Note: the PDK is modified. The flow below ran on ASAP7 with modified .lib files, in which the cells' delays, pin capacitances and power were randomly rescaled. The results are therefore not those of the original ASAP7. The other PDK files (.lef, .gds, wire RC) are unchanged.

## config.mk

```make
export PLATFORM = asap7
export DESIGN_NAME = prescaled_counter
export DESIGN_NICKNAME = d
export VERILOG_FILES = /design/src/rtl/counter_pkg.sv /design/src/rtl/tick_prescaler.sv /design/src/rtl/prescaled_counter.sv
export SDC_FILE = /design/constraint.sdc
export NUM_CORES = 1
export LEC_CHECK = 0
export BUFFER_PORTS_ARGS = -buffer_cell BUFx2_ASAP7_75t_R
export CAP_MARGIN = 5
export CORE_UTILIZATION = 54
export CORNER = TC
export CTS_CLUSTER_SIZE = 40
export DETAILED_ROUTE_END_ITERATION = 6
export PLACE_DENSITY = 0.83
export REMOVE_ABC_BUFFERS = 1
export SETUP_SLACK_MARGIN = 30.0
export SYNTH_ARGS = -nofsm -noshare
export SYNTH_HDL_FRONTEND = slang
export SYNTH_SLANG_ARGS = --single-unit
export TC_NLDM_LIB_FILES = /design/modified/asap7sc7p5t_AO_RVT_TT_nldm_211120.lib /design/modified/asap7sc7p5t_INVBUF_RVT_TT_nldm_220122.lib /design/modified/asap7sc7p5t_OA_RVT_TT_nldm_211120.lib /design/modified/asap7sc7p5t_SIMPLE_RVT_TT_nldm_211120.lib /design/modified/asap7sc7p5t_SEQ_RVT_TT_nldm_220123.lib
export TNS_END_PERCENT = 1
```

## constraint.sdc

```tcl
# times in ps, capacitances in fF
create_clock -name clock_in -period 260 [get_ports clock_in]
set_clock_uncertainty 5 [all_clocks]
set_input_delay 13 -clock clock_in [delete_from_list [all_inputs] [get_ports clock_in]]
set_output_delay 13 -clock clock_in [all_outputs]
set_load 0.5 [all_outputs]
```

## src/rtl/counter_pkg.sv

```systemverilog
// Shared constants and helpers for the prescaled counter slice.
// Optional saturation mode is selected with CNT_SATURATE_EN (see prescaled_counter).
package counter_pkg;

  localparam logic CNT_UP   = 1'b1;
  localparam logic CNT_DOWN = 1'b0;

  // Prescaler register width: clog2 of the division ratio, never narrower than 1 bit.
  function automatic int pre_width(input int prescale);
    return (prescale > 1) ? $clog2(prescale) : 1;
  endfunction

endpackage

```

## src/rtl/tick_prescaler.sv

```systemverilog
// Enable-gated divider producing a one-cycle step strobe every PRESCALE enabled cycles.
// clear restarts the phase at 0 so a load is followed by a full step interval.
module tick_prescaler
  import counter_pkg::*;
#(
  parameter int PRESCALE = 25_000_000
) (
  input  logic clock_in,
  input  logic reset,
  input  logic enable,
  input  logic clear,
  output logic tick
);

  localparam int             PW       = pre_width(PRESCALE);
  localparam logic [PW-1:0]  PRE_LAST = PW'(PRESCALE - 1);

  logic [PW-1:0] pre;

  always_ff @(posedge clock_in or negedge reset) begin
    if (!reset) begin
      pre <= '0;
    end else if (clear) begin
      pre <= '0;
    end else if (enable) begin
      pre <= (pre == PRE_LAST) ? '0 : pre + PW'(1);
    end
  end

  // Gating with reset keeps the strobe low during reset even when PRESCALE is 1.
  assign tick = reset & enable & (pre == PRE_LAST);

endmodule

```

## src/rtl/prescaled_counter.sv

```systemverilog
// Modulo-MODULUS up/down counter stepped by an internal prescaler tick, with clamped load
// and a terminal-count pulse. Define CNT_SATURATE_EN to hold at the boundary instead of wrapping.
module prescaled_counter
  import counter_pkg::*;
#(
  parameter int WIDTH    = 4,
  parameter int MODULUS  = 16,
  parameter int PRESCALE = 25_000_000
) (
  input  logic             clock_in,
  input  logic             reset,
  input  logic             enable,
  input  logic             up_down,
  input  logic             load,
  input  logic [WIDTH-1:0] load_value,
  output logic [WIDTH-1:0] q,
  output logic             tick,
  output logic             terminal
);

  localparam logic [WIDTH-1:0] Q_LAST = WIDTH'(MODULUS - 1);

  logic             boundary;
  logic [WIDTH-1:0] load_clamped;
  logic [WIDTH-1:0] q_step;

  tick_prescaler #(
    .PRESCALE (PRESCALE)
  ) u_prescaler (
    .clock_in (clock_in),
    .reset    (reset),
    .enable   (enable),
    .clear    (load),
    .tick     (tick)
  );

  always_comb begin
    boundary     = (up_down == CNT_UP) ? (q == Q_LAST) : (q == '0);
    load_clamped = (load_value > Q_LAST) ? Q_LAST : load_value;
    q_step       = q;
`ifdef CNT_SATURATE_EN
    if (!boundary) begin
      q_step = (up_down == CNT_UP) ? q + WIDTH'(1) : q - WIDTH'(1);
    end
`else
    if (boundary) begin
      q_step = (up_down == CNT_UP) ? '0 : Q_LAST;
    end else begin
      q_step = (up_down == CNT_UP) ? q + WIDTH'(1) : q - WIDTH'(1);
    end
`endif
  end

  // Load outranks a coincident tick; that tick's step and terminal are discarded.
  always_ff @(posedge clock_in or negedge reset) begin
    if (!reset) begin
      q        <= '0;
      terminal <= 1'b0;
    end else if (load) begin
      q        <= load_clamped;
      terminal <= 1'b0;
    end else if (tick) begin
      q        <= q_step;
      terminal <= boundary;
    end else begin
      terminal <= 1'b0;
    end
  end

endmodule
```

## asap7_excerpts/config.mk

```make
# Excerpt of asap7/config.mk
# The design's config.mk overrides what is set with ?=.
export DONT_USE_CELLS          = *x1p*_ASAP7* *xp*_ASAP7*
export DONT_USE_CELLS          += SDF* ICG*
export MIN_ROUTING_LAYER       ?= M2
export MIN_CLK_ROUTING_LAYER   ?= M4
export MAX_ROUTING_LAYER       ?= M7
```

## asap7_excerpts/tech.lef

```lef
# Excerpt of asap7/lef/asap7_tech_1x_201209.lef
LAYER M1
  TYPE ROUTING ;
  DIRECTION VERTICAL ;
  PITCH 0.036 ;
  WIDTH 0.018 ;
END M1
LAYER M2
  TYPE ROUTING ;
  DIRECTION HORIZONTAL ;
  WIDTH 0.018 ;
  PITCH 0.045 0.036 ;
END M2
LAYER M3
  TYPE ROUTING ;
  DIRECTION VERTICAL ;
  PITCH 0.036 ;
  WIDTH 0.018 ;
END M3
LAYER M4
  TYPE ROUTING ;
  DIRECTION HORIZONTAL ;
  PITCH 0.048 ;
  WIDTH 0.024 ;
END M4
LAYER M5
  TYPE ROUTING ;
  DIRECTION VERTICAL ;
  PITCH 0.048 ;
  WIDTH 0.024 ;
END M5
LAYER M6
  TYPE ROUTING ;
  DIRECTION HORIZONTAL ;
  PITCH 0.064 ;
  WIDTH 0.032 ;
END M6
LAYER M7
  TYPE ROUTING ;
  DIRECTION VERTICAL ;
  PITCH 0.064 ;
  WIDTH 0.032 ;
  TYPE ROUTING ;
  DIRECTION VERTICAL ;
END M7
# Excerpt of asap7/lef/asap7sc7p5t_28_R_1x_220121a.lef
SITE asap7sc7p5t
  CLASS CORE ;
  SIZE 0.054 BY 0.270 ;
END asap7sc7p5t
```

## asap7_excerpts/setRC.tcl

```tcl
# Excerpt of asap7/setRC.tcl
# kohm/um and fF/um, for estimates until the routed wires are extracted.
set_layer_rc -layer M2 -resistance 4.62311E-02 -capacitance 1.84542E-01
set_layer_rc -layer M3 -resistance 3.63251E-02 -capacitance 1.53955E-01
set_layer_rc -layer M4 -resistance 2.03083E-02 -capacitance 1.89434E-01
set_layer_rc -layer M5 -resistance 1.93005E-02 -capacitance 1.71593E-01
set_layer_rc -layer M6 -resistance 1.18619E-02 -capacitance 1.76146E-01
set_layer_rc -layer M7 -resistance 1.25311E-02 -capacitance 1.47030E-01
set_wire_rc -signal -resistance 3.23151E-02 -capacitance 1.73323E-01
set_wire_rc -clock -resistance 5.13971E-02 -capacitance 1.44549E-01
```

## asap7_excerpts/modified/cells.lib

```liberty
/* modified .lib: these are not the original PDK's values */
/* An excerpt, not the whole library; the values are the modified ones that the flow read. Cells:
   for some kinds of gate, the type with the most instances after synthesis of run 1. It also covers
   part of the worst setup path after synthesis of run 1. Some of that path's arcs have their delay
   table, with only the index points near the path's slews and loads. Where several tables fit an
   arc's edges, the slowest sets its delay; tables that set no delay on this path are left out.
   Further tables are examples, with their first few index points only. All files have the units and
   conditions of the first. Other cells, attributes and tables are omitted. */
/* /design/modified/asap7sc7p5t_AO_RVT_TT_nldm_211120.lib (modified) */
library (asap7sc7p5t_AO_RVT_TT_nldm_211120) {
  delay_model : table_lookup;
  capacitive_load_unit (1,ff);
  leakage_power_unit : "1pW";
  time_unit : "1ps";
  voltage_unit : "1V";
  nom_voltage : 0.7;
  lu_table_template (delay_template_7x7_x1) {
    variable_1 : input_net_transition;
    variable_2 : total_output_net_capacitance;
  }
  cell (AO21x2_ASAP7_75t_R) {
    area : 0.10206;
    pin (Y) {
      direction : output;
      function : "(A1 * A2) + (B)";
      timing () {
        related_pin : "A2";
        timing_sense : positive_unate;
        timing_type : combinational;
        cell_rise (delay_template_7x7_x1) {
          index_1 ("20, 40");
          index_2 ("1.44, 2.88");
          values ( \
            "22.1386, 25.4446", \
            "26.9043, 30.2061" \
          );
        }
      }
    }
    pin (A1) {
      direction : input;
      capacitance : 0.556339;
    }
    pin (A2) {
      direction : input;
      capacitance : 0.5718;
    }
    pin (B) {
      direction : input;
      capacitance : 0.572446;
    }
  }
  cell (AOI21x1_ASAP7_75t_R) {
    area : 0.11664;
    leakage_power () {
      value : 74.9058;
    }
    pin (Y) {
      direction : output;
      function : "(!A1 * !B) + (!A2 * !B)";
    }
    pin (A1) {
      direction : input;
      capacitance : 1.11252;
    }
    pin (A2) {
      direction : input;
      capacitance : 0.963289;
    }
    pin (B) {
      direction : input;
      capacitance : 1.13437;
    }
  }
}
/* /design/modified/asap7sc7p5t_INVBUF_RVT_TT_nldm_220122.lib (modified) */
library (asap7sc7p5t_INVBUF_RVT_TT_nldm_211120) {
  lu_table_template (delay_template_7x7_x1) {
    variable_1 : input_net_transition;
    variable_2 : total_output_net_capacitance;
  }
  cell (BUFx2_ASAP7_75t_R) {
    area : 0.0729;
    leakage_power () {
      value : 85.9484;
    }
    pin (Y) {
      direction : output;
      function : "A";
      timing () {
        related_pin : "A";
        timing_sense : positive_unate;
        timing_type : combinational;
        cell_rise (delay_template_7x7_x1) {
          index_1 ("5, 10, 20");
          index_2 ("1.44, 2.88, 5.76");
          values ( \
            "13.7113, 16.3958, 21.2332", \
            "15.1506, 17.7786, 22.7047", \
            "17.7662, 20.412, 25.2281" \
          );
        }
      }
    }
    pin (A) {
      direction : input;
      capacitance : 0.560993;
    }
  }
  cell (INVx1_ASAP7_75t_R) {
    area : 0.04374;
    leakage_power () {
      value : 56.7863;
    }
    pin (Y) {
      direction : output;
      function : "!A";
      timing () {
        related_pin : "A";
        timing_sense : negative_unate;
        timing_type : combinational;
        cell_rise (delay_template_7x7_x1) {
          index_1 ("5, 10");
          index_2 ("0.72, 1.44");
          values ( \
            "5.04222, 7.18411", \
            "6.35053, 8.47961" \
          );
        }
      }
    }
    pin (A) {
      direction : input;
      capacitance : 0.836903;
    }
  }
}
/* /design/modified/asap7sc7p5t_OA_RVT_TT_nldm_211120.lib (modified) */
library (asap7sc7p5t_OA_RVT_TT_nldm_211120) {
  lu_table_template (delay_template_7x7_x1) {
    variable_1 : input_net_transition;
    variable_2 : total_output_net_capacitance;
  }
  cell (OAI21x1_ASAP7_75t_R) {
    area : 0.11664;
    leakage_power () {
      value : 127.477;
    }
    pin (Y) {
      direction : output;
      function : "(!A1 * !A2) + (!B)";
      timing () {
        related_pin : "A1";
        timing_sense : negative_unate;
        timing_type : combinational;
        cell_rise (delay_template_7x7_x1) {
          index_1 ("5, 10");
          index_2 ("0.72, 1.44, 2.88");
          values ( \
            "12.5012, 15.9495, 22.793", \
            "14.3368, 17.8197, 24.7064" \
          );
        }
      }
    }
    pin (A1) {
      direction : input;
      capacitance : 1.346;
    }
    pin (A2) {
      direction : input;
      capacitance : 1.15252;
    }
    pin (B) {
      direction : input;
      capacitance : 1.51333;
    }
  }
}
/* /design/modified/asap7sc7p5t_SIMPLE_RVT_TT_nldm_211120.lib (modified) */
library (asap7sc7p5t_SIMPLE_RVT_TT_nldm_211120) {
  lu_table_template (delay_template_7x7_x1) {
    variable_1 : input_net_transition;
    variable_2 : total_output_net_capacitance;
  }
  power_lut_template (power_template_7x7_x1) {
    variable_1 : input_transition_time;
    variable_2 : total_output_net_capacitance;
  }
  cell (AND2x2_ASAP7_75t_R) {
    area : 0.08748;
    leakage_power () {
      value : 152.782;
    }
    pin (Y) {
      direction : output;
      function : "(A * B)";
    }
    pin (A) {
      direction : input;
      capacitance : 0.642824;
    }
    pin (B) {
      direction : input;
      capacitance : 0.700008;
    }
  }
  cell (AND4x1_ASAP7_75t_R) {
    area : 0.10206;
    pin (Y) {
      direction : output;
      function : "(A * B * C * D)";
      timing () {
        related_pin : "C";
        timing_sense : positive_unate;
        timing_type : combinational;
        cell_rise (delay_template_7x7_x1) {
          index_1 ("40, 80");
          index_2 ("0.72, 1.44, 2.88");
          values ( \
            "37.7871, 42.2655, 49.7663", \
            "43.2466, 47.8472, 55.5435" \
          );
        }
      }
    }
    pin (A) {
      direction : input;
      capacitance : 0.790845;
    }
    pin (B) {
      direction : input;
      capacitance : 0.734853;
    }
    pin (C) {
      direction : input;
      capacitance : 0.730574;
    }
    pin (D) {
      direction : input;
      capacitance : 0.755146;
    }
  }
  cell (AND4x2_ASAP7_75t_R) {
    area : 0.11664;
    pin (Y) {
      direction : output;
      function : "(A * B * C * D)";
      timing () {
        related_pin : "D";
        timing_sense : positive_unate;
        timing_type : combinational;
        cell_rise (delay_template_7x7_x1) {
          index_1 ("10, 20");
          index_2 ("1.44, 2.88, 5.76, 11.52");
          values ( \
            "39.3731, 44.4334, 52.6361, 66.6075", \
            "41.0632, 46.1344, 54.3412, 68.2776" \
          );
        }
      }
    }
    pin (A) {
      direction : input;
      capacitance : 0.790156;
    }
    pin (B) {
      direction : input;
      capacitance : 0.733036;
    }
    pin (C) {
      direction : input;
      capacitance : 0.729748;
    }
    pin (D) {
      direction : input;
      capacitance : 0.752535;
    }
  }
  cell (FAx1_ASAP7_75t_R) {
    area : 0.20412;
    leakage_power () {
      value : 148.532;
    }
    pin (CON) {
      direction : output;
      function : "(!A * !B) + (!A * !CI) + (!B * !CI)";
      timing () {
        related_pin : "A";
        timing_sense : negative_unate;
        timing_type : combinational;
        cell_rise (delay_template_7x7_x1) {
          index_1 ("5, 10");
          index_2 ("0.72, 1.44, 2.88");
          values ( \
            "14.3777, 18.5953, 26.9845", \
            "15.5753, 19.8332, 28.2121" \
          );
        }
      }
    }
    pin (SN) {
      direction : output;
      function : "(A * B * !CI) + (A * !B * CI) + (!A * B * CI) + (!A * !B * !CI)";
    }
    pin (A) {
      direction : input;
      capacitance : 1.99139;
    }
    pin (B) {
      direction : input;
      capacitance : 2.17641;
    }
    pin (CI) {
      direction : input;
      capacitance : 1.62896;
    }
  }
  cell (NAND2x1_ASAP7_75t_R) {
    area : 0.08748;
    leakage_power () {
      value : 115.869;
    }
    pin (Y) {
      direction : output;
      function : "(!A) + (!B)";
      timing () {
        related_pin : "A";
        timing_sense : negative_unate;
        timing_type : combinational;
        cell_rise (delay_template_7x7_x1) {
          index_1 ("5, 10, 20");
          index_2 ("0.72, 1.44");
          values ( \
            "12.8676, 16.5432", \
            "14.9947, 18.791", \
            "19.5309, 23.2556" \
          );
        }
      }
    }
    pin (A) {
      direction : input;
      capacitance : 1.109;
    }
    pin (B) {
      direction : input;
      capacitance : 1.10917;
    }
  }
  cell (NOR2x1_ASAP7_75t_R) {
    area : 0.08748;
    leakage_power () {
      value : 50.8789;
    }
    pin (Y) {
      direction : output;
      function : "(!A * !B)";
      timing () {
        related_pin : "A";
        timing_sense : negative_unate;
        timing_type : combinational;
        cell_rise (delay_template_7x7_x1) {
          index_1 ("5, 10, 20");
          index_2 ("0.72, 1.44");
          values ( \
            "7.31197, 9.52236", \
            "8.49657, 10.7244", \
            "10.3774, 12.8564" \
          );
        }
      }
      internal_power () {
        related_pin : "B";
        rise_power (power_template_7x7_x1) {
          index_1 ("5, 10, 20");
          index_2 ("0.72, 1.44, 2.88");
          values ( \
            "0.346683, 0.353478, 0.35836", \
            "0.335692, 0.346147, 0.349047", \
            "0.328145, 0.333716, 0.339905" \
          );
        }
      }
    }
    pin (A) {
      direction : input;
      capacitance : 1.24169;
    }
    pin (B) {
      direction : input;
      capacitance : 1.2613;
    }
  }
  cell (OR4x1_ASAP7_75t_R) {
    area : 0.10206;
    leakage_power () {
      value : 77.2794;
    }
    pin (Y) {
      direction : output;
      function : "(A) + (B) + (C) + (D)";
      timing () {
        related_pin : "A";
        timing_sense : positive_unate;
        timing_type : combinational;
        cell_rise (delay_template_7x7_x1) {
          index_1 ("5, 10, 20");
          index_2 ("0.72, 1.44");
          values ( \
            "9.71748, 11.9248", \
            "10.9378, 13.1347", \
            "13.0365, 15.2347" \
          );
        }
      }
      internal_power () {
        related_pin : "D";
        rise_power (power_template_7x7_x1) {
          index_1 ("5, 10, 20");
          index_2 ("0.72, 1.44, 2.88");
          values ( \
            "0.161608, 0.168257, 0.174048", \
            "0.156442, 0.162774, 0.168852", \
            "0.149772, 0.154374, 0.159906" \
          );
        }
      }
    }
    pin (A) {
      direction : input;
      capacitance : 0.596175;
    }
    pin (B) {
      direction : input;
      capacitance : 0.551855;
    }
    pin (C) {
      direction : input;
      capacitance : 0.547777;
    }
    pin (D) {
      direction : input;
      capacitance : 0.567232;
    }
  }
  cell (TIEHIx1_ASAP7_75t_R) {
    area : 0.04374;
    leakage_power () {
      value : 0.84176;
    }
    pin (H) {
      direction : output;
      function : "1";
    }
  }
  cell (XNOR2x1_ASAP7_75t_R) {
    area : 0.17496;
    pin (Y) {
      direction : output;
      function : "(A * B) + (!A * !B)";
      timing () {
        related_pin : "B";
        timing_sense : positive_unate;
        timing_type : combinational;
        when : "A";
        cell_rise (delay_template_7x7_x1) {
          index_1 ("20, 40");
          index_2 ("0.72, 1.44");
          values ( \
            "24.8834, 27.0947", \
            "28.9521, 31.2604" \
          );
        }
      }
    }
    pin (A) {
      direction : input;
      capacitance : 1.70191;
    }
    pin (B) {
      direction : input;
      capacitance : 1.69831;
    }
  }
  cell (XOR2x2_ASAP7_75t_R) {
    area : 0.16038;
    leakage_power () {
      value : 143.577;
    }
    pin (Y) {
      direction : output;
      function : "(A * !B) + (!A * B)";
    }
    pin (A) {
      direction : input;
      capacitance : 1.03134;
    }
    pin (B) {
      direction : input;
      capacitance : 1.08867;
    }
  }
}
/* /design/modified/asap7sc7p5t_SEQ_RVT_TT_nldm_220123.lib (modified) */
library (asap7sc7p5t_SEQ_RVT_TT_nldm_220123) {
  lu_table_template (delay_template_7x7) {
    variable_1 : input_net_transition;
    variable_2 : total_output_net_capacitance;
  }
  power_lut_template (passive_power_template_7x1) {
    variable_1 : input_transition_time;
  }
  cell (DFFASRHQNx1_ASAP7_75t_R) {
    area : 0.37908;
    leakage_power () {
      value : 328.953;
    }
    pin (QN) {
      direction : output;
      function : "IQN";
      timing () {
        related_pin : "CLK";
        timing_sense : non_unate;
        timing_type : rising_edge;
        cell_rise (delay_template_7x7) {
          index_1 ("5, 10");
          index_2 ("2.88, 5.76");
          values ( \
            "65.6516, 79.8998", \
            "67.3977, 81.6468" \
          );
        }
      }
    }
    pin (CLK) {
      direction : input;
      capacitance : 0.527705;
      internal_power () {
        when : "(!D * !RESETN * !SETN * !QN)";
        rise_power (passive_power_template_7x1) {
          index_1 ("5, 10, 20");
          values ( \
            "0.264344, 0.261467, 0.256636" \
          );
        }
      }
    }
    pin (D) {
      direction : input;
      capacitance : 0.640314;
    }
    pin (RESETN) {
      direction : input;
      capacitance : 0.843361;
    }
    pin (SETN) {
      direction : input;
      capacitance : 1.23057;
    }
    ff (IQN,IQNN) {
      clear : "!SETN";
      clocked_on : "CLK";
      next_state : "!D";
      preset : "!RESETN";
    }
  }
}
```

(results with the modified .lib)
# The excerpt's cells in the synthesized netlist of run 1
# synth_cell_usage
cell_type	n	total_area_um2
DFFASRHQNx1	30	11.372
INVx1	16	0.700
OR4x1	14	1.429
NOR2x1	13	1.137
AND2x2	12	1.050
BUFx2	12	0.875
NAND2x1	9	0.787
OAI21x1	7	0.816
XOR2x2	6	0.962
AOI21x1	5	0.583
AND4x2	3	0.350
FAx1	1	0.204
XNOR2x1	1	0.175
AND4x1	1	0.102
AO21x2	1	0.102
TIEHIx1	1	0.044
other types (18)	65	7.538
all cells	197	28.227

# Cell delays on the worst setup path before layout of run 1
# Ideal clock, no wire load.
# synth_launch
kind	register to register
launch_clock_arrival_ps	0.0
# synth_path_arcs
cell_type	arc	edges	input_slew_ps	load_cap_fF	cell_delay_ps	t_out_ps
DFFASRHQNx1	CLK -> QN	rise -> rise	0.0	4.03	69.6	69.6
AND4x1	C -> Y	rise -> rise	49.3	0.75	39.3	108.8
AND4x2	D -> Y	rise -> rise	16.7	4.60	50.5	159.3
AND5x2	C -> Y	rise -> rise	33.3	5.28	56.3	215.6
XNOR2x1	B -> Y	rise -> rise	35.4	0.57	27.5	243.2
AO21x2	A2 -> Y	rise -> rise	22.9	0.64	21.0	264.2
# synth_capture
arrival_time_ps	264.2
required_ps	236.1
setup_slack_ps	-28.1

(results with the modified .lib)
==> impl_metrics.sql, run 1 <==
INSERT INTO impl_metrics (metric_group, metric, value, unit) VALUES
('routing', 'detail-route-antenna-nets', '0', ''),
('setup_path', 'rr_startpoint', 'u_prescaler.pre[11]$_DFFE_PN0P_', ''),
('global_routing', 'grt_max_degree', '31', ''),
('clocking', 'clock_sinks', '30', ''),
('placed_design', 'dpl.hpwl', '422', 'um'),
('setup_path', 'worst-endpoint-arrival', '251', 'ps'),
('pwr', 'power.switching_fraction', '33.2', '%'),
('setup_path', 'worstPathCellList', 'BUFx3 -> NOR3x1 -> AND5x2 -> BUFx6f -> AND4x2 -> BUFx3', ''),
('global_routing', 'grt_overflow', '0', ''),
('pwr', 'internal-power', '0.164', 'mW'),
('floorplan', 'io_pins', '15', ''),
('routing', 'vias', '2220', ''),
('setup_path', 'max_stage_delay', '59', 'ps'),
('timing', 'tightest_slew', '84.4', 'ps'),
('floorplan', 'die_area', '85.2', 'um2'),
('clocking', 'clkLatencyLatePin', '42', 'ps'),
('synth', 'post_synth.cell_area_avg', '0.143', 'um2'),
('clocking', 'cts_buffers', '5', ''),
('routing', 'remaining_drc_errors', '0', ''),
('setup_path', 'flop_to_flop_setup_slack', '-5', 'ps'),
('floorplan', 'core-area', '50.4', 'um2'),
('floorplan', 'initial_core_util', '56.0', '%'),
('pwr', 'clkPwrFrac', '43.6', '%'),
('timing', 'final.setup.worst_slack', '-8.50', 'ps'),
('clocking', 'cts_max_level', '2', ''),
('setup_path', 'regToRegEndpoint', 'q[0]$_DFFE_PN0P_', ''),
('global_routing', 'first_global_vias', '2066', ''),
('routing', 'wirelength', '566', 'um'),
('global_routing', 'grtUsageTotal', '8.40', '%'),
('timing', 'setup_viol', '5', ''),
('routing', 'detail_route.vias_per_cell', '6.55', ''),
('synth', 'synth_comb_area_leader', 'simple AND/OR/NAND/NOR gates', ''),
('floorplan', 'die-width', '9.23', 'um'),
('timing', 'setup_repair_after_global_routing_missed_its_margin', 'true', ''),
('min_path', 'min-delay-start', 'load_value[3]', ''),
('floorplan', 'die_height', '9.23', 'um'),
('run', 'cap_violations', '0', ''),
('pwr', 'total_switching_power', '0.0817', 'mW'),
('clocking', 'cts.reportedPaths.clkPinSlew', '28', 'ps'),
('pwr', 'peakVddDrop', '0.00234', 'V'),
('setup_path', 'worst_path_most_repeated_cell', 'BUFx3', ''),
('pwr', 'powerDensity', '6730', 'mW/mm2'),
('min_path', 'timing.hold.worst_endpoint', 'q[3]$_DFFE_PN0P_', ''),
('layout', 'multiInputGateArea', '15.4', 'um2'),
('pwr', 'static-leakage-power', '24.7', 'nW'),
('layout', 'diodes', '0', ''),
('synth', 'synth_sequential_area_ratio', '40.3', '%'),
('outcome', 'run_status', 'complete, but fails checks', ''),
('synth', 'synth-compound-area-share', '12.3', '%'),
('floorplan', 'number_of_placement_rows', '26', ''),
('synth', 'synth_top_cell_area_share', '40.3', '%'),
('pwr', 'p_seq_share', '34.8', '%'),
('setup_path', 'crit_path_top_delay_cell', 'DFFASRHQNx1', ''),
('layout', 'register_area', '11.4', 'um2'),
('synth', 'yosys_most_used_dff', 'DFFASRHQNx1', ''),
('timing', 'worst_slew_margin_rel', '73.6', '%'),
('setup_path', 'kind_of_start_point_of_the_critical_path', 'register', ''),
('routing', 'drt_pass1_iterations', '4', ''),
('pwr', 'post-layout-total-power', '0.246', 'mW'),
('synth', 'synthArstFlopShare', '100', '%'),
('global_routing', 'grt_pass1_wl', '926', 'um'),
('outcome', 'violations', 'setup timing', ''),
('timing', 'final.min_clock_period', '268', 'ps'),
('min_path', 'hold_path.class', 'input port to register', ''),
('timing', 'max_slew_violation_count', '0', ''),
('layout', 'drive_above_1_share', '43.6', '%'),
('routing', 'route.detailed.wl_per_inst', '1.67', 'um'),
('layout', 'numnets_final', '296', ''),
('layout', 'fillerInstances', '257', ''),
('placed_design', 'io_buffers', '14', ''),
('routing', 'drt_iter0_markers', '41', '');
cell families after synthesis:
kind of cell	count (synthesis)
simple gates	99
flops	30
buf+inv	28
other cells	1
fa+ha+maj	1
xor+xnor	10
compound gates	28
through the flow:
| stage | hold slack (ps) | util, % | area (um2) | std cells | worst slack (ps) |
|---|---|---|---|---|---|
| global placement | 31.7 | 69.1 | 34.8 | 320 | -5.46 |
| detailed placement | 32.1 | 69.1 | 34.8 | 320 | -8.60 |
| floorplan | -13.4 | - | 28.6 | 214 | -28.3 |
| finish | 1.54 | 72.5 | 36.5 | 339 | -8.50 |
| CTS | 2.84 | 72.4 | 36.5 | 339 | -7.00 |
| global route | 1.89 | 72.5 | 36.5 | 339 | -15.3 |
how the worst max path moves through the flow:
| stage | from | to | slack (ps) | depth (start not counted) |
|---|---|---|---|---|
| after floorplan | u_prescaler.pre[8]$_DFFE_PN0P_ | q[0]$_DFFE_PN0P_ | -28 | 5 |
| after global placement | u_prescaler.pre[9]$_DFFE_PN0P_ | q[0]$_DFFE_PN0P_ | -5 | 5 |
| after detailed placement | u_prescaler.pre[9]$_DFFE_PN0P_ | q[0]$_DFFE_PN0P_ | -9 | 5 |
| after CTS | u_prescaler.pre[21]$_DFFE_PN0P_ | tick | -7 | 6 |
| after global routing | u_prescaler.pre[21]$_DFFE_PN0P_ | tick | -15 | 6 |
| final | u_prescaler.pre[21]$_DFFE_PN0P_ | tick | -8 | 6 |
critical path, delay by kind of cell, from the launching register on:
kind	cells	cell delay [ps]
buffers and inverters	3	52
and+or+nand+nor	3	97
DFF	1	59
power groups by stage:
stage | Combinational [mW] | Sequential [mW] | Clock (mW)
detailed placement | 0.0488 | 0.0884 | 0
CTS | 0.0526 | 0.0855 | 0.107
finish | 0.0530 | 0.0856 | 0.107
global route | 0.0551 | 0.0858 | 0.110
floorplan | 0.0307 | 0.0887 | 0
global placement | 0.0482 | 0.0883 | 0
cells in the final DEF, fill, tap and decap left out, types with 5 or more instances in the layout:
cell	instances
OR5x1	5
OA21x2	6
OAI21x1	7
AOI21x1	5
AND3x1	10
INVx1	16
BUFx3	41
TIEHIx1	30
AND2x2	12
DFFASRHQNx1	30
NOR2x1	12
XOR2x2	6
OR2x2	8
OR4x1	13
BUFx2	26
OR3x1	13
NAND2x1	9
per-layer routing:
| metal | GRT usage (%) | wire (um) |
|---|---|---|
| M7 | 0 | 0 |
| M6 | 0 | 0 |
| M5 | 1.79 | 12 |
| M4 | 2.28 | 52 |
| M2 | 18.2 | 193 |
| M3 | 18.3 | 308 |
cell type report:
type / instances / share of cell area [%]
clock buffers: 8 / 1.96
inverters: 16 / 1.92
multi-input cells: 138 / 42.1
repair buffers: 65 / 15.2
flip-flops and latches: 30 / 31.1
tie cells: 30 / 3.59
well taps: 52 / 4.15
state kept, by name, summed over array words and instances (netlist names):
register,flops
terminal,1
q,4
u_prescaler.pre,25
repair_timing:
item | 4_1_cts | 5_1_grt
endpoints found under the setup margin | 25 | 24
cloned | 0 | 0
resized for setup | 3 | 1
hold buffers | 8 | 0
endpoints found under the hold margin | 36 | 0
setup buffers | 3 | 0
pin swaps | 29 | 18
(Power assumes the default switching activity.)
==> run 2, diff against run 1 <==
--- a/config.mk
+++ b/config.mk
@@ -11,11 +11,13 @@
 export CORNER = TC
 export CTS_CLUSTER_SIZE = 40
 export DETAILED_ROUTE_END_ITERATION = 6
-export PLACE_DENSITY = 0.83
+export PLACE_DENSITY = 0.84
 export REMOVE_ABC_BUFFERS = 1
 export SETUP_SLACK_MARGIN = 30.0
 export SYNTH_ARGS = -nofsm -noshare
 export SYNTH_HDL_FRONTEND = slang
+export SYNTH_HIERARCHICAL = 1
+export SYNTH_MINIMUM_KEEP_SIZE = 0
 export SYNTH_SLANG_ARGS = --single-unit
 export TC_NLDM_LIB_FILES = /design/modified/asap7sc7p5t_AO_RVT_TT_nldm_211120.lib /design/modified/asap7sc7p5t_INVBUF_RVT_TT_nldm_220122.lib /design/modified/asap7sc7p5t_OA_RVT_TT_nldm_211120.lib /design/modified/asap7sc7p5t_SIMPLE_RVT_TT_nldm_211120.lib /design/modified/asap7sc7p5t_SEQ_RVT_TT_nldm_220123.lib
 export TNS_END_PERCENT = 1
(results with the modified .lib)
==> run 2 against run 1 <==
  * The flow still finishes with violations (setup timing)
  * Worst hold slack better by 2.1 ps
  * Register-to-register slack got worse by 65 ps
  * Maximum frequency down 19%
  * Non-clock buffer count fell by 3
  * Total power fell by 12%
  * Combinational power shrank 26%
  * Via count fell by 11%
  * Final cell count shrank 6.8%
  * Largest power group unchanged
  * Highest routed layer unchanged
==> impl_metrics.sql, run 2 <==
INSERT INTO impl_metrics (metric_group, metric, value, unit) VALUES
('placed_design', 'placement.cell_area', '32.1', 'um2'),
('floorplan', 'die_height', '8.87', 'um'),
('outcome', 'violations', 'setup timing', ''),
('layout', 'mostFrequentLayoutCells', '37 x BUFx3, 30 x DFFASRHQNx1, 30 x TIEHIx1', ''),
('synth', 'synth_most_common_cell', 'DFFASRHQNx1', ''),
('timing', 'finalHoldViolCount', '0', ''),
('synth', 'yosys_most_used_dff', 'DFFASRHQNx1', ''),
('floorplan', 'initial_core_util', '55.5', '%'),
('pwr', 'static-leakage-power', '23.3', 'nW'),
('layout', 'diodes', '0', ''),
('layout', 'instances_no_fill', '316', ''),
('min_path', 'min-delay-start', 'load', ''),
('outcome', 'run_status', 'complete, but fails checks', ''),
('setup_path', 'ff2ff_path_depth', '9', ''),
('setup_path', 'flop_to_flop_setup_slack', '-70', 'ps'),
('timing', 'tightest_slew', '85.3', 'ps'),
('setup_path', 'regToRegEndpoint', 'q[3]$_DFFE_PN0P_', ''),
('timing', 'max_slew_violation_count', '0', ''),
('timing', 'final.setup.worst_slack', '-70.3', 'ps'),
('routing', 'drt_pass1_iterations', '4', ''),
('synth', 'netlist-cell-type-count', '26', ''),
('run', 'cap_violations', '0', ''),
('layout', 'top_reg_by_flops', 'u_prescaler/pre', ''),
('routing', 'remaining_drc_errors', '0', ''),
('min_path', 'timing.hold.worst_endpoint', 'u_prescaler/pre[6]$_DFFE_PN0P_', ''),
('setup_path', 'critical_path.n_buffers_inverters', '2', ''),
('clocking', 'cts_buffers', '5', ''),
('setup_path', 'critical_path.max_fanout', '5', ''),
('routing', 'm3_wl', '238', 'um'),
('routing', 'm2_length', '170', 'um'),
('setup_path', 'category_of_the_critical_setup_timing_path', 'register to register', ''),
('layout', 'mostFrequentLayoutCell', 'BUFx3', ''),
('global_routing', 'grt_pass1_wl', '825', 'um'),
('floorplan', 'die_area', '78.6', 'um2'),
('synth', 'post_synth_main_area_contributors', 'DFFASRHQNx1 45%, XOR2x2 6.9%, OR4x1 5.2%', ''),
('pwr', 'peakVddDrop', '0.00226', 'V'),
('clocking', 'cts_root_buffer', 'BUFx2', ''),
('global_routing', 'grt_max_degree', '31', ''),
('setup_path', 'rr_startpoint', 'u_prescaler/pre[23]$_DFFE_PN0P_', ''),
('layout', 'numnets_final', '275', ''),
('setup_path', 'timing.critical_path.max_delay_family', 'simple AND/OR/NAND/NOR gates', ''),
('timing', 'fin_setup_tns', '-376', 'ps'),
('clocking', 'clock_sinks', '30', ''),
('floorplan', 'io_pins', '15', ''),
('routing', 'vias', '1966', ''),
('layout', 'reg.largest.list', 'u_prescaler/pre (25), q (4), terminal (1)', ''),
('routing', 'route.detailed.wl_per_inst', '1.50', 'um'),
('placed_design', 'place.detailed.instances', '299', ''),
('clocking', 'tritoncts_clock_tree', 'done', ''),
('timing', 'final.hold.worst_slack', '3.68', 'ps'),
('timing', 'setup_repair_after_global_routing_missed_its_margin', 'true', ''),
('routing', 'detailroute.wirelength.m4', '55', 'um'),
('layout', 'drive_above_1_share', '43.6', '%'),
('synth', 'post_synth_inst_count', '175', ''),
('min_path', 'worstHoldPathCells', '4', ''),
('floorplan', 'core-area', '45.9', 'um2'),
('synth', 'synthArstFlopShare', '100', '%'),
('timing', 'worst_slew_margin_rel', '73.4', '%'),
('synth', 'post_synth_most_frequent_cells', '30 x DFFASRHQNx1, 15 x AND2x2, 13 x AND3x1, 13 x OR3x1, 13 x OR4x1', ''),
('clocking', 'cts.reportedPaths.clkPinSlew', '27', 'ps'),
('layout', 'number_of_flip_flops_under_the_largest_register_name', '25', ''),
('global_routing', 'grtUsageTotal', '8.28', '%'),
('routing', 'wirelength', '474', 'um'),
('min_path', 'hold_path.class', 'input port to register', ''),
('global_routing', 'grt_overflow', '0', ''),
('setup_path', 'kind_of_start_point_of_the_critical_path', 'register', ''),
('timing', 'final.min_clock_period', '330', 'ps'),
('synth', 'mappedNetlistArea', '25.5', 'um2'),
('routing', 'drt_iter0_markers', '33', ''),
('pwr', 'post-layout-total-power', '0.217', 'mW'),
('routing', 'detail-route-antenna-nets', '0', ''),
('floorplan', 'number_of_placement_rows', '25', ''),
('setup_path', 'worstPathCellList', 'AND4x1 -> AND5x1 -> AND3x1 -> AND5x1 -> BUFx6f -> INVx2 -> OR3x1 -> AO21x1 -> OA211x2', ''),
('clocking', 'cts_buffer_depth', '2', ''),
('timing', 'clock.fmax', '3030', 'MHz'),
('synth', 'yosys.area.top_type', 'DFFASRHQNx1', ''),
('routing', 'detail_route.vias_per_cell', '6.22', ''),
('global_routing', 'first_global_vias', '1864', ''),
('synth', 'synth_seq_cells', '30', ''),
('floorplan', 'die-width', '8.87', 'um'),
('timing', 'setup_viol', '13', ''),
('clocking', 'clkLatencyLatePin', '41', 'ps'),
('layout', 'syn_to_final_growth', '31.4', '%'),
('placed_design', 'dpl.hpwl', '361', 'um'),
('setup_path', 'max_stage_delay', '64', 'ps'),
('synth', 'synth_top_cell_area_share', '44.6', '%'),
('setup_path', 'crit_path_top_delay_cell', 'DFFASRHQNx1', ''),
('setup_path', 'required_time_reported_for_the_critical_path_endpoint', '290', 'ps'),
('timing', 'final.period_utilization', '127', '%'),
('synth', 'synth_sequential_area_ratio', '44.6', '%'),
('synth', 'ys.warnings.count', '33', ''),
('setup_path', 'worst_path_most_repeated_cell', 'AND5x1', ''),
('synth', 'post_synth.cell_area_avg', '0.146', 'um2'),
('placed_design', 'io_buffers', '14', ''),
('placed_design', 'gpl.final_weighted_congestion', '0.531', ''),
('setup_path', 'worst-endpoint-arrival', '360', 'ps'),
('clocking', 'cts_max_level', '2', ''),
('layout', 'postLayoutCellArea', '33.5', 'um2'),
('pwr', 'powerDensity', '6470', 'mW/mm2'),
('setup_path', 'crit_path_end_kind', 'register', '');
run 2: cell count changes after synthesis, moves of 4 or more:
cell    before  now
OA21x2       6    0
XOR2x2       6   11
NOR2x1      13    6
BUFx2       12    6
INVx1       16   12
INVx2        0    4
run 2: cells by family after synthesis:
family / count (synthesis) / share of synthesized area (%)
fa+ha+maj: 1 / 0.801
xor+xnor: 15 / 9.44
simple gates: 87 / 31.9
flops: 30 / 44.6
compound gates: 17 / 7.56
buf+inv: 23 / 5.27
other cells: 2 / 0.343
run 2: worst register-to-register path: stages, from the launching register on:
cell	delay, ps
DFFASRHQNx1	64
AND4x1	36
AND5x1	44
AND3x1	30
AND5x1	42
BUFx6f	18
INVx2	5
OR3x1	20
AO21x1	19
OA211x2	41
run 2: layout make-up:
type / instances / area [um2]
Clock buffer: 7 / 0.554
Clock inverter: 1 / 0.0583
Fill cell: 241 / 12.5
Inverter: 16 / 0.773
Multi-Input combinational cell: 120 / 12.7
Sequential cell: 30 / 11.4
Tap cell: 50 / 1.46
Tie cell: 30 / 1.31
Timing Repair Buffer: 62 / 5.28
run 2: layer usage:
metal / GRT usage [%] / vias to the layer above / share of wire (%)
M1: - / 756 / -
M2: 18.3 / 1061 / 36
M3: 17.1 / 137 / 50
M4: 2.38 / 12 / 12
M5: 2.38 / 0 / 2.1
M6: 0 / 0 / 0
M7: 0 / - / 0
run 2: worst max path at each step:
stage | from | endpoint | slack (ps) | cells past startpoint
finish | u_prescaler/pre[23]$_DFFE_PN0P_ | q[3]$_DFFE_PN0P_ | -70 | 9
global route | u_prescaler/pre[15]$_DFFE_PN0P_ | q[3]$_DFFE_PN0P_ | -74 | 9
CTS | u_prescaler/pre[7]$_DFFE_PN0P_ | q[3]$_DFFE_PN0P_ | -71 | 9
detailed placement | u_prescaler/pre[8]$_DFFE_PN0P_ | q[3]$_DFFE_PN0P_ | -76 | 9
global placement | u_prescaler/pre[8]$_DFFE_PN0P_ | q[3]$_DFFE_PN0P_ | -72 | 9
floorplan | u_prescaler/pre[15]$_DFFE_PN0P_ | q[3]$_DFFE_PN0P_ | -99 | 8
run 2: per-stage QoR:
| stage | setup slack, ps | utilization, % |
|---|---|---|
| after floorplan | -99.0 | - |
| after global placement | -72.1 | 69.9 |
| after detailed placement | -76.4 | 69.9 |
| after CTS | -71.0 | 72.9 |
| after global routing | -73.6 | 72.9 |
| final | -70.3 | 72.9 |
run 2: timing repair:
item,CTS,global route
hold endpoints to repair,35,0
resized for setup,2,0
pin swaps,21,9
hold buffers,8,0
gates cloned,0,0
setup endpoints to repair,24,23
setup buffers,1,0
run 2: where the power goes:
group / total (mW) / switching (mW) / internal [mW]
combinational: 0.0390 / 0.0204 / 0.0186
clock: 0.0935 / 0.0516 / 0.0420
sequential: 0.0841 / 0.00327 / 0.0809
==> run 3, diff against run 2 <==
--- a/config.mk
+++ b/config.mk
@@ -11,6 +11,7 @@
 export CORNER = TC
 export CTS_CLUSTER_SIZE = 40
 export DETAILED_ROUTE_END_ITERATION = 6
+export MAX_ROUTING_LAYER = M5
 export PLACE_DENSITY = 0.84
 export REMOVE_ABC_BUFFERS = 1
 export SETUP_SLACK_MARGIN = 30.0
(results with the modified .lib)
==> run 3 against run 2 <==
  * The flow still finishes with violations (setup timing)
  * Final cell count up 0.95%
  * Global-route usage up 2.5 points
  * Sequential share of layout area down 0.26 points
  * Wire length up 3.2%
  * Die area unchanged
  * Via count up 1.3%
  * First-iteration DRC count unchanged
  * Critical path depth unchanged
  * Register-to-register slack about the same
  * Design area up 0.78%
  * Maximum frequency down 0.32%
==> impl_metrics.sql, run 3 (synthesized netlist as in run 2, its figures left out) <==
INSERT INTO impl_metrics (metric_group, metric, value, unit) VALUES
('outcome', 'run_status', 'complete, but fails checks', ''),
('outcome', 'violations', 'setup timing', ''),
('pwr', 'total_switching_power', '0.0749', 'mW'),
('clocking', 'clkLatencyLatePin', '41', 'ps'),
('global_routing', 'first_global_vias', '1857', ''),
('layout', 'mostFrequentLayoutCells', '40 x BUFx3, 30 x DFFASRHQNx1, 30 x TIEHIx1', ''),
('placed_design', 'io_buffers', '14', ''),
('timing', 'fin_setup_tns', '-585', 'ps'),
('timing', 'final.setup.worst_slack', '-71.4', 'ps'),
('pwr', 'powerDensity', '6410', 'mW/mm2'),
('placed_design', 'placement.cell_area', '32.1', 'um2'),
('routing', 'detail_route.vias_per_cell', '6.24', ''),
('placed_design', 'place.detailed.instances', '299', ''),
('timing', 'final.period_utilization', '127', '%'),
('routing', 'detail-route-antenna-nets', '0', ''),
('setup_path', 'timing.critical_path.max_delay_family', 'simple AND/OR/NAND/NOR gates', ''),
('global_routing', 'grt_pass1_wl', '822', 'um'),
('placed_design', 'gpl.final_weighted_congestion', '0.566', ''),
('floorplan', 'die_height', '8.87', 'um'),
('layout', 'numnets_final', '278', ''),
('setup_path', 'crit_path_top_delay_cell', 'DFFASRHQNx1', ''),
('clocking', 'cts_root_buffer', 'BUFx2', ''),
('run', 'cap_violations', '0', ''),
('min_path', 'hold_path.class', 'input port to register', ''),
('routing', 'vias', '1991', ''),
('setup_path', 'critical_path.max_fanout', '5', ''),
('floorplan', 'number_of_placement_rows', '25', ''),
('global_routing', 'grtUsagem2', '18.6', '%'),
('global_routing', 'global_route.usage.m4', '2.17', '%'),
('clocking', 'cts_buffer_depth', '2', ''),
('layout', 'reg.largest.list', 'u_prescaler/pre (25), q (4), terminal (1)', ''),
('timing', 'final.min_clock_period', '331', 'ps'),
('pwr', 'power.switching_fraction', '34.6', '%'),
('timing', 'worst_slew_margin_rel', '59.0', '%'),
('layout', 'top_reg_by_flops', 'u_prescaler/pre', ''),
('routing', 'remaining_drc_errors', '0', ''),
('global_routing', 'routing_layer_with_the_top_usage_in_global_route', 'M2', ''),
('floorplan', 'io_pins', '15', ''),
('timing', 'max_slew_violation_count', '0', ''),
('pwr', 'share_comb_of_total_power', '18.0', '%'),
('timing', 'finalHoldViolCount', '0', ''),
('timing', 'tightest_slew', '131', 'ps'),
('floorplan', 'initial_core_util', '55.5', '%'),
('layout', 'post-route-util', '73.5', '%'),
('setup_path', 'critical_path.n_buffers_inverters', '2', ''),
('floorplan', 'core-area', '45.9', 'um2'),
('layout', 'postLayoutCellArea', '33.7', 'um2'),
('routing', 'route.detailed.wl_per_inst', '1.53', 'um'),
('clocking', 'cts.reportedPaths.clkPinSlew', '25', 'ps'),
('placed_design', 'dpl.hpwl', '357', 'um'),
('timing', 'setup_repair_after_global_routing_missed_its_margin', 'true', ''),
('clocking', 'tritoncts_clock_tree', 'done', ''),
('layout', 'mostFrequentLayoutCell', 'BUFx3', ''),
('layout', 'syn_to_final_growth', '32.5', '%'),
('pwr', 'internal-power', '0.141', 'mW'),
('setup_path', 'category_of_the_critical_setup_timing_path', 'register to register', ''),
('setup_path', 'worst-endpoint-arrival', '361', 'ps'),
('routing', 'wirelength', '489', 'um'),
('setup_path', 'worstPathCellList', 'AND4x1 -> AND5x1 -> AND3x1 -> AND5x1 -> BUFx6f -> INVx2 -> OR3x1 -> AO21x1 -> OA211x2', ''),
('clocking', 'cts_buffers', '5', ''),
('routing', 'drt_iter0_markers', '33', ''),
('pwr', 'clkPwrFrac', '43.1', '%'),
('timing', 'setup_viol', '20', ''),
('pwr', 'p_seq_share', '38.9', '%'),
('floorplan', 'die-width', '8.87', 'um'),
('setup_path', 'max_stage_delay', '65', 'ps'),
('global_routing', 'grtUsageTotal', '10.7', '%'),
('setup_path', 'crit_path_end_kind', 'register', ''),
('pwr', 'peakVddDrop', '0.00266', 'V'),
('pwr', 'static-leakage-power', '23.7', 'nW'),
('setup_path', 'worst_path_most_repeated_cell', 'AND5x1', ''),
('global_routing', 'grt_max_degree', '31', ''),
('setup_path', 'required_time_reported_for_the_critical_path_endpoint', '290', 'ps'),
('layout', 'number_of_flip_flops_under_the_largest_register_name', '25', ''),
('routing', 'drt_pass1_iterations', '3', ''),
('global_routing', 'grt_util_m3', '17.2', '%'),
('global_routing', 'grt_overflow', '0', ''),
('floorplan', 'die_area', '78.6', 'um2'),
('layout', 'diodes', '0', ''),
('layout', 'instances_no_fill', '319', ''),
('clocking', 'clock_sinks', '30', ''),
('setup_path', 'kind_of_start_point_of_the_critical_path', 'register', ''),
('placed_design', 'post_place_worst_slack', '-76.4', 'ps'),
('clocking', 'cts_max_level', '2', ''),
('layout', 'drive_above_1_share', '44.2', '%'),
('timing', 'clock.fmax', '3020', 'MHz');
[run 3: changes by cell type in the layout (fill, tap and decap cells not counted), sizes merged]
| cell | before | now |
|---|---|---|
| BUF | 69 | 72 |
[run 3: through the flow]
stage	total power [mW]	hold WS, ps
after detailed placement	0.123	27.5
final	0.216	4.54
after floorplan	0.108	-13.4
after global routing	0.224	3.06
after global placement	0.122	27.3
after CTS	0.217	3.36
[run 3: repair_timing]
item | 4_1_cts | 5_1_grt
endpoints found under the hold margin | 35 | 0
endpoints found under the setup margin | 24 | 24
setup buffers | 3 | 1
pin swaps | 21 | 11
gates resized for setup | 1 | 1
hold buffers | 8 | 0
[run 3: power groups by stage]
stage | sequential [mW] | combinational, mW | clock, mW
floorplan | 0.0866 | 0.0213 | 0
global placement | 0.0865 | 0.0357 | 0
global route | 0.0843 | 0.0408 | 0.0989
finish | 0.0841 | 0.0390 | 0.0933
detailed placement | 0.0867 | 0.0361 | 0
CTS | 0.0841 | 0.0388 | 0.0942
[run 3: final timing paths]
| kind | start | end | slack (ps) | cells past startpoint |
|---|---|---|---|---|
| max in group asynchronous | reset | u_prescaler/pre[17]$_DFFE_PN0P_ | 198 | 4 |
| min in group asynchronous | reset | u_prescaler/pre[14]$_DFFE_PN0P_ | 13 | 4 |
| worst max register to register | u_prescaler/pre[8]$_DFFE_PN0P_ | q[3]$_DFFE_PN0P_ | -71 | 9 |
| worst min register to register | u_prescaler/pre[6]$_DFFE_PN0P_ | u_prescaler/pre[7]$_DFFE_PN0P_ | 80 | 3 |
| worst min-delay path | load | u_prescaler/pre[6]$_DFFE_PN0P_ | 5 | 4 |
| worst max-delay path | u_prescaler/pre[8]$_DFFE_PN0P_ | q[3]$_DFFE_PN0P_ | -71 | 9 |
[run 3: layout make-up]
type | instances | area, um2
Multi-Input combinational cell | 120 | 12.7
Fill cell | 244 | 12.2
Sequential cell | 30 | 11.4
Timing Repair Buffer | 65 | 5.54
Tap cell | 50 | 1.46
Tie cell | 30 | 1.31
Inverter | 16 | 0.773
Clock buffer | 7 | 0.554
Clock inverter | 1 | 0.0583
[run 3: layer usage]
layer | vias up | wire length [um]
M7 | - | 0
M6 | 0 | 0
M5 | 0 | 8
M4 | 12 | 50
M3 | 128 | 251
M2 | 1089 | 179
M1 | 762 | -
[run 3: worst register-to-register path, delay by kind of cell (launching register included)]
kind            cells  stage delay (ps)
buf+inv             2               22
flops               1               65
compound gates      2               61
simple gates        5              173
